$ cat config.mk
export PLATFORM = asap7
export DESIGN_NAME = dpr_design_flat
export DESIGN_NICKNAME = d
export VERILOG_FILES = /design/src/rtl/dpr_pkg.sv /design/src/rtl/dpr_if.sv /design/src/rtl/dpr_read_port.sv /design/src/rtl/dpr_design.sv /design/src/flat_wrapper.sv
export SDC_FILE = /design/constraint.sdc
export NUM_CORES = 1
export LEC_CHECK = 0
export ABC_AREA = 1
export BUFFER_PORTS_ARGS = -buffer_cell BUFx4_ASAP7_75t_R
export CAP_MARGIN = 10
export CELL_PAD_IN_SITES_DETAIL_PLACEMENT = 0
export CELL_PAD_IN_SITES_GLOBAL_PLACEMENT = 1
export CORE_ASPECT_RATIO = 1.4
export CORE_MARGIN = 2
export CORE_UTILIZATION = 40
export CORNER = BC
export CTS_CLUSTER_DIAMETER = 10
export DETAILED_ROUTE_END_ITERATION = 8
export GPL_ROUTABILITY_DRIVEN = 1
export PLACE_DENSITY = 0.75
export SLEW_MARGIN = 0
export SYNTH_ARGS = -nofsm -noshare
export SYNTH_HDL_FRONTEND = slang
export SYNTH_HIERARCHICAL = 1
export SYNTH_MINIMUM_KEEP_SIZE = 0
export SYNTH_SLANG_ARGS = --single-unit
$ cat constraint.sdc
# times in ps, capacitances in fF
create_clock -name CLK -period 210 [get_ports CLK]
set_input_delay 21 -clock CLK [delete_from_list [all_inputs] [get_ports CLK]]
set_output_delay 21 -clock CLK [all_outputs]
set_load 3 [all_outputs]
$ cat src/rtl/dpr_pkg.sv
// Shared widths and types for the dual-port scratch RAM.
// Optional feature macro: DPR_WRITE_THROUGH_EN.
package dpr_pkg;

  localparam int DW    = 8;
  localparam int AW    = 4;
  localparam int DEPTH = 1 << AW;

  typedef logic [DW-1:0] word_t;
  typedef logic [AW-1:0] addr_t;

endpackage

$ cat src/rtl/dpr_if.sv
// Port-0 read/write and port-1 read bus of the dual-port RAM.
// Optional feature macro: DPR_WRITE_THROUGH_EN.
interface dpr_if;
  import dpr_pkg::*;

  logic  WEN;
  word_t DI;
  addr_t A0;
  addr_t A1;
  logic  PEN0;
  logic  PEN1;
  word_t DO0;
  word_t DO1;

  modport master (
    output WEN, DI, A0, A1, PEN0, PEN1,
    input  DO0, DO1
  );

  modport slave (
    input  WEN, DI, A0, A1, PEN0, PEN1,
    output DO0, DO1
  );

endinterface

$ cat src/rtl/dpr_read_port.sv
// Registered read-only port: enable-hold and optional new-data bypass.
// Optional feature macro: DPR_WRITE_THROUGH_EN.
module dpr_read_port
  import dpr_pkg::*;
(
  input  logic  clk,
  input  logic  rst_n,
  input  logic  en,
  input  word_t rd_word,
  input  logic  wr_hit,
  input  word_t wr_data,
  output word_t dout
);

  word_t dout_q;
  word_t dout_d;
  word_t src;

`ifdef DPR_WRITE_THROUGH_EN
  assign src = wr_hit ? wr_data : rd_word;
`else
  logic unused_byp;
  assign unused_byp = ^{wr_hit, wr_data};
  assign src = rd_word;
`endif

  always_comb begin
    dout_d = dout_q;
    if (en)
      dout_d = src;
  end

  always_ff @(posedge clk or negedge rst_n) begin
    if (!rst_n)
      dout_q <= '0;
    else
      dout_q <= dout_d;
  end

  assign dout = dout_q;

endmodule

$ cat src/rtl/dpr_design.sv
// Single-clock DEPTH x DW dual-port RAM; port 0 r/w, port 1 read-only.
// Optional feature macro: DPR_WRITE_THROUGH_EN.
module dpr_design
  import dpr_pkg::*;
(
  input  logic   CLK,
  input  logic   RST_N,
  dpr_if.slave   bus
);

  word_t mem_q [DEPTH];
  word_t mem_d [DEPTH];
  word_t do0_q;
  word_t do0_d;

  logic wr0;
  logic rd0;
  logic hit;

  assign wr0 = bus.PEN0 & bus.WEN;
  assign rd0 = bus.PEN0 & ~bus.WEN;
  assign hit = wr0 & (bus.A0 == bus.A1);

  always_comb begin
    mem_d = mem_q;
    if (wr0)
      mem_d[bus.A0] = bus.DI;
  end

  always_comb begin
    do0_d = do0_q;
    unique case (1'b1)
      rd0:     do0_d = mem_q[bus.A0];
`ifdef DPR_WRITE_THROUGH_EN
      wr0:     do0_d = bus.DI;
`endif
      default: do0_d = do0_q;
    endcase
  end

  // Whole array clears on reset so a mid-run reset drops any pending write.
  always_ff @(posedge CLK or negedge RST_N) begin
    if (!RST_N) begin
      mem_q <= '{default: '0};
      do0_q <= '0;
    end else begin
      mem_q <= mem_d;
      do0_q <= do0_d;
    end
  end

  assign bus.DO0 = do0_q;

  dpr_read_port u_rd1 (
    .clk     (CLK),
    .rst_n   (RST_N),
    .en      (bus.PEN1),
    .rd_word (mem_q[bus.A1]),
    .wr_hit  (hit),
    .wr_data (bus.DI),
    .dout    (bus.DO1)
  );

endmodule

$ cat src/flat_wrapper.sv
// flat-port wrapper written by rule: the top's interface ports become plain ports
module dpr_design_flat import dpr_pkg::*;
  (CLK, RST_N, bus_WEN, bus_DI, bus_A0, bus_A1, bus_PEN0, bus_PEN1, bus_DO0, bus_DO1);
  dpr_if bus_i ();
  input  logic CLK;
  input  logic RST_N;
  input wire logic [$bits(bus_i.WEN)-1:0] bus_WEN;
  input wire logic [$bits(bus_i.DI)-1:0] bus_DI;
  input wire logic [$bits(bus_i.A0)-1:0] bus_A0;
  input wire logic [$bits(bus_i.A1)-1:0] bus_A1;
  input wire logic [$bits(bus_i.PEN0)-1:0] bus_PEN0;
  input wire logic [$bits(bus_i.PEN1)-1:0] bus_PEN1;
  output wire logic [$bits(bus_i.DO0)-1:0] bus_DO0;
  output wire logic [$bits(bus_i.DO1)-1:0] bus_DO1;
  assign bus_i.WEN = bus_WEN;
  assign bus_i.DI = bus_DI;
  assign bus_i.A0 = bus_A0;
  assign bus_i.A1 = bus_A1;
  assign bus_i.PEN0 = bus_PEN0;
  assign bus_i.PEN1 = bus_PEN1;
  assign bus_DO0 = bus_i.DO0;
  assign bus_DO1 = bus_i.DO1;
  dpr_design u_core (.CLK(CLK), .RST_N(RST_N), .bus(bus_i));
endmodule
==> results of run 1 <==
==> how the worst max path moves through the flow <==
stage                                    start                   end  slack, ps  cells past startpoint
after global routing      u_core/u_rd1/dout[2]            bus_DO1[2]         45                      2
after CTS                 u_core/u_rd1/dout[2]            bus_DO1[2]         48                      2
final                         u_core/mem_q[34]  u_core/u_rd1/dout[2]         50                      7
after floorplan                      bus_A1[0]  u_core/u_rd1/dout[4]         33                     10
after global placement               bus_A0[2]      u_core/mem_q[59]         25                      6
after detailed placement             bus_A0[2]      u_core/mem_q[59]         23                      6
==> registers in the layout, summed over array words and instances (netlist names) <==
register           cells
u_core/mem_q         128
u_core/bus.DO0         8
u_core/u_rd1/dout      8
==> metal layers <==
metal / up-vias / GRT usage (%) / routed length, um
M1: 3615 / - / -
M2: 5879 / 19.0 / 1360
M3: 534 / 17.7 / 1840
M4: 40 / 1.72 / 263
M5: 0 / 1.64 / 51
M6: 0 / 0 / 0
M7: - / 0 / 0
==> power by group <==
group	internal, W	switching [W]
clock network	0.000908	0.000488
registers	0.00116	0.000195
logic	0.000462	0.000510
==> metrics by stage <==
step | setup WS (ps) | area, sq um | hold WS, ps
2_1_floorplan | 33.3 | 144 | 4.10
3_3_place_gp | 24.6 | 150 | 35.1
3_5_place_dp | 23.3 | 150 | 35.2
4_1_cts | 48.3 | 159 | 0.0537
5_1_grt | 44.7 | 159 | 0.308
6_report | 50.3 | 159 | 0.124
==> layout make-up <==
cell class / count / share of cell area (%)
Clock buffer: 24 / 4.14
Tie cell: 144 / 3.96
Tap cell: 160 / 2.93
Clock inverter: 7 / 0.366
Sequential cell: 144 / 34.3
Timing Repair Buffer: 95 / 5.83
Inverter: 82 / 2.37
Multi-Input combinational cell: 743 / 46.1
==> worst max-delay path: stages, from the launching register on <==
cell,delay (ps)
DFFASRHQNx1,49
AO21x1,20
AO21x1,17
AOI21x1,10
NAND2x1,12
NAND2x1,14
NAND2x1,9
OAI21x1,6
==> timing repair <==
| action | 4_1_cts | 5_1_grt |
|---|---|---|
| hold buffers | 25 | 1 |
| gates resized for setup | 0 | 0 |
| hold endpoints to repair | 120 | 1 |
==> impl_metrics.csv, run 1 <==
group,metric,value,unit
sta,final-setup-viol-count,0,
sta,hold_violations,0,
setup_path,path_class,"reg2reg",
power_and_ir_drop,vdd_drop_max,0.00999,V
floorplanning,core_area,337,sq um
floorplanning,die_area,512,sq um
route,ant_nets,0,
clock_tree,cts_setup_buffers,0,
setup_path,regToRegEndpoint,"u_core/u_rd1/dout[2]",
sta,final.setup.tns,0,ps
final_layout,nets,1248,
sta,skew,9.73,ps
synthesis,avgSynthCellArea,0.133,sq um
route,drc,0,
place,dp.cells,1342,
setup_path,cp-end-kind,"flop",
run,max_cap_viol_count,0,
clock_tree,path_clk_slew,10,ps
final_layout,area_delta_synth_final,15.2,%
place,gp_congestion,0.572,
clock_tree,cts_max_path_buffers,2,
route,first_iter_violations,163,
sta,relSlewSlack,69.1,%
synthesis,ys_warn_count,34,
setup_path,r2r_setup_slack,50,ps
final_layout,fin_util,47.2,%
sta,fin_crit,160,ps
sta,rsz0062_at_grt,"no",
route,routed_wl,3.51,mm
final_layout,final_common_cell,"NAND2x1",
global_route,grt_max_degree,72,
final_layout,diodes,0,
synthesis,syn_area,138,sq um
global_route,grt_overflow,0,
setup_path,ff2ff_path_depth,7,
worst_hold_path,hold_path_class,"in2reg",
floorplanning,core.rowCount,80,
sta,final_max_slew_viol_count,0,
global_route,grt_pass1_wl,5.22,mm
floorplanning,die_height,26.0,um
global_route,grt_usage,8.29,%
floorplanning,pin_count,37,
setup_path,required,253,ps
floorplanning,initial_utilization,41.0,%
sta,worst_slew_pin_slew,98.9,ps
route,viasPerCell,7.20,
final_layout,drive_gt1_share,22.8,%
sta,max_freq,6.26,GHz
setup_path,worst-path-max-fanout,3,
route,wl_per_cell,2.51,um
clock_tree,clock_sinks,144,
route,dr_total_vias,10068,
final_layout,multi_input_area,73.4,sq um
final_layout,fillers,1808,
setup_path,rr_startpoint,"u_core/mem_q[34]",
outcome,status,"finished clean",
power_and_ir_drop,power.total,0.00373,W
setup_path,crit_arrival,203,ps
worst_hold_path,hold_end,"u_core/bus.DO0[3]",
worst_hold_path,hold_path.startpoint,"bus_A0[3]",
power_and_ir_drop,p_leak,80.2,nW
setup_path,cp-start-kind,"flop",
clock_tree,clk_latency,65,ps
final_layout,final_cell_mix,"NAND2x1, NOR2x1, DFFASRHQNx1, TIEHIx1, AO21x1",
clock_tree,root_buffer,"BUFx8",
global_route,grt_pass1_vias,8749,
clock_tree,htreeDepth,4,
clock_tree,cts_buffers,17,
place,port_buffers,36,
power_and_ir_drop,pwr_density_cell,23400,nW/um^2
synthesis,netlist_instances,1039,
final_layout,regArea,54.6,sq um
worst_hold_path,min_path_cells,4,
final_layout,finalNonFillerCells,1399,
place,dp_hpwl,2.42,mm
floorplanning,chipWidth,19.7,um
sta,min_period_over_period,76.0,%
clock_tree,cts_tree,"built",
route,drt_pass1_iterations,4,
Note: power is estimated with default switching activity, not from simulation.
==> inputs of run 2 (changes only) <==
--- a/config.mk
+++ b/config.mk
@@ -17,7 +17,7 @@
 export CTS_CLUSTER_DIAMETER = 10
 export DETAILED_ROUTE_END_ITERATION = 8
 export GPL_ROUTABILITY_DRIVEN = 1
-export PLACE_DENSITY = 0.75
+export PLACE_DENSITY = 0.78
 export SLEW_MARGIN = 0
 export SYNTH_ARGS = -nofsm -noshare
 export SYNTH_HDL_FRONTEND = slang
==> constraint.sdc (replaced) <==
# times in ps, capacitances in fF
create_clock -name CLK -period 130 [get_ports CLK]
set_input_delay 13 -clock CLK [delete_from_list [all_inputs] [get_ports CLK]]
set_output_delay 13 -clock CLK [all_outputs]
set_load 3 [all_outputs]
==> run 2 against run 1 <==
Against the previous run:
- the run now ends with setup timing unresolved
- via count grew 9.8%
- cell count grew 15%
- setup slack lost 73 ps
- combinational power grew 130%
- critical endpoint is now bus_DO1[0]
- largest cell class unchanged
- highest routed layer unchanged
==> impl_metrics.csv, run 2 (synthesis gave the netlist of run 1 again) <==
group,metric,value,unit
route,routed_wl,3.91,mm
power_and_ir_drop,pwr_density_cell,36000,nW/um^2
clock_tree,cts_tree,"built",
sta,skew,7.95,ps
clock_tree,cts_max_path_buffers,2,
sta,final_max_slew_viol_count,0,
power_and_ir_drop,vdd_drop_max,0.0172,V
final_layout,nets,1457,
sta,max_freq,6.55,GHz
global_route,gr-usage-m2,19.3,%
sta,whs,5.37,ps
floorplanning,core_area,337,sq um
run,max_cap_viol_count,0,
route,first_iter_violations,209,
final_layout,area_delta_synth_final,30.6,%
route,drc,0,
final_layout,diodes,0,
global_route,grt_pass1_wl,5.85,mm
worst_hold_path,hold_path_class,"in2reg",
power_and_ir_drop,power_frac_comb,34.0,%
power_and_ir_drop,p_int,0.00435,W
floorplanning,chipWidth,19.7,um
sta,min_period_over_period,117,%
setup_path,worst-path-max-fanout,2,
sta,relSlewSlack,76.2,%
clock_tree,root_buffer,"BUFx8",
clock_tree,path_clk_slew,10,ps
floorplanning,die_height,26.0,um
floorplanning,die_area,512,sq um
global_route,top_usage_layer,"M3",
final_layout,drive_gt1_share,35.6,%
sta,hold_violations,0,
setup_path,rr_startpoint,"u_core/mem_q[103]",
route,viasPerCell,6.87,
sta,fin_crit,153,ps
global_route,grt_usage,9.30,%
floorplanning,core.rowCount,80,
route,ant_nets,0,
clock_tree,cts_buffers,17,
final_layout,finalNonFillerCells,1609,
global_route,use_m3,21.6,%
power_and_ir_drop,power.total,0.00650,W
sta,layout_setup_ws,-22.6,ps
power_and_ir_drop,power.share.switching,33.1,%
clock_tree,clock_sinks,144,
setup_path,cp-start-kind,"flop",
setup_path,required,117,ps
final_layout,multi_input_area,74.2,sq um
final_layout,final_area,181,sq um
final_layout,fillers,1786,
power_and_ir_drop,seqPwrFrac,32.8,%
floorplanning,initial_utilization,41.0,%
global_route,grt_overflow,0,
power_and_ir_drop,p_leak,101,nW
setup_path,startpoint,"u_core/u_rd1/dout[0]",
outcome,status,"finished with violations",
place,dp_hpwl,2.89,mm
sta,final.setup.tns,-422,ps
place,dp.cells,1514,
setup_path,cp-end-kind,"output port",
power_and_ir_drop,power.share.clock,33.3,%
place,port_buffers,36,
floorplanning,pin_count,37,
clock_tree,clk_latency,63,ps
setup_path,crit_arrival,140,ps
global_route,grt_max_degree,27,
place,place_area,167,sq um
global_route,use_m4,1.88,%
outcome,violations,"setup timing",
global_route,grt_pass1_vias,10030,
sta,rsz0062_at_grt,"yes",
final_layout,final_cell_mix,"BUFx3, NAND2x1, NOR2x1, DFFASRHQNx1, TIEHIx1",
power_and_ir_drop,switchingPower,0.00215,W
final_layout,regMostFlops,"u_core/mem_q",
route,dr_total_vias,11053,
sta,worst_slew_pin_slew,76.0,ps
place,gp_congestion,0.590,
sta,final-setup-viol-count,32,
final_layout,final_common_cell,"BUFx3",
setup_path,path_class,"reg2out",
worst_hold_path,hold_path.startpoint,"bus_PEN1",
route,wl_per_cell,2.43,um
final_layout,largest_reg_flops,128,
final_layout,regArea,54.6,sq um
clock_tree,htreeDepth,4,
route,drt_pass1_iterations,4,
run 2: cell count changes in the layout (fill, tap and decap cells not counted), sizes merged:
cell     previous run  this run
BUF               119       322
INV                89        94
CKINVDC             0         2
run 2: stage by stage:
| stage | utilization, % | setup WS, ps |
|---|---|---|
| 3_5_place_dp | 49.6 | -41.9 |
| 3_3_place_gp | 49.6 | -41.3 |
| 6_report | 53.6 | -22.6 |
| 4_1_cts | 53.3 | -27.5 |
| 5_1_grt | 53.6 | -27.9 |
| 2_1_floorplan | - | -20.9 |
run 2: worst max-delay path, stage by stage, from the launching register on:
cell and delay [ps]:
DFFASRHQNx1 50, INVx1 12, BUFx4f 15
run 2: layer usage:
metal | wire length [um] | vias up
M2 | 1300 | 6328
M6 | 0 | 0
M4 | 348 | 56
M7 | 0 | -
M5 | 73 | 0
M1 | - | 4034
M3 | 2180 | 635
run 2: cell type report:
class | instances | area share (%)
multi-input cells | 743 | 41.1
flip-flops and latches | 144 | 30.2
repair buffers | 304 | 16.4
tie cells | 144 | 3.49
clock buffers | 18 | 3.07
well taps | 160 | 2.58
inverters | 82 | 2.20
clock inverters | 14 | 0.945
run 2: path summary, 6_finish.rpt:
path | to | slack (ps) | cells past startpoint
worst max-delay path | bus_DO1[0] | -23 | 2
min in group asynchronous | u_core/bus.DO0[7] | 13 | 5
worst min register to register | u_core/u_rd1/dout[2] | 51 | 2
max in group asynchronous | u_core/mem_q[81] | 74 | 5
worst max register to register | u_core/u_rd1/dout[7] | -20 | 7
worst min-delay path | u_core/u_rd1/dout[2] | 5 | 5
run 2: repair_timing:
item,in CTS,in global routing
pin swaps,37,23
setup buffers,33,7
gates resized for setup,27,6
hold endpoints to repair,229,0
hold buffers,25,0
endpoints found under the setup margin,32,32
run 2: power groups by stage:
stage	combinational, W	clock, W	sequential [W]
floorplan	0.00135	0	0.00217
global placement	0.00202	0	0.00216
detailed placement	0.00204	0	0.00216
CTS	0.00218	0.00218	0.00213
global route	0.00230	0.00224	0.00215
finish	0.00221	0.00216	0.00213
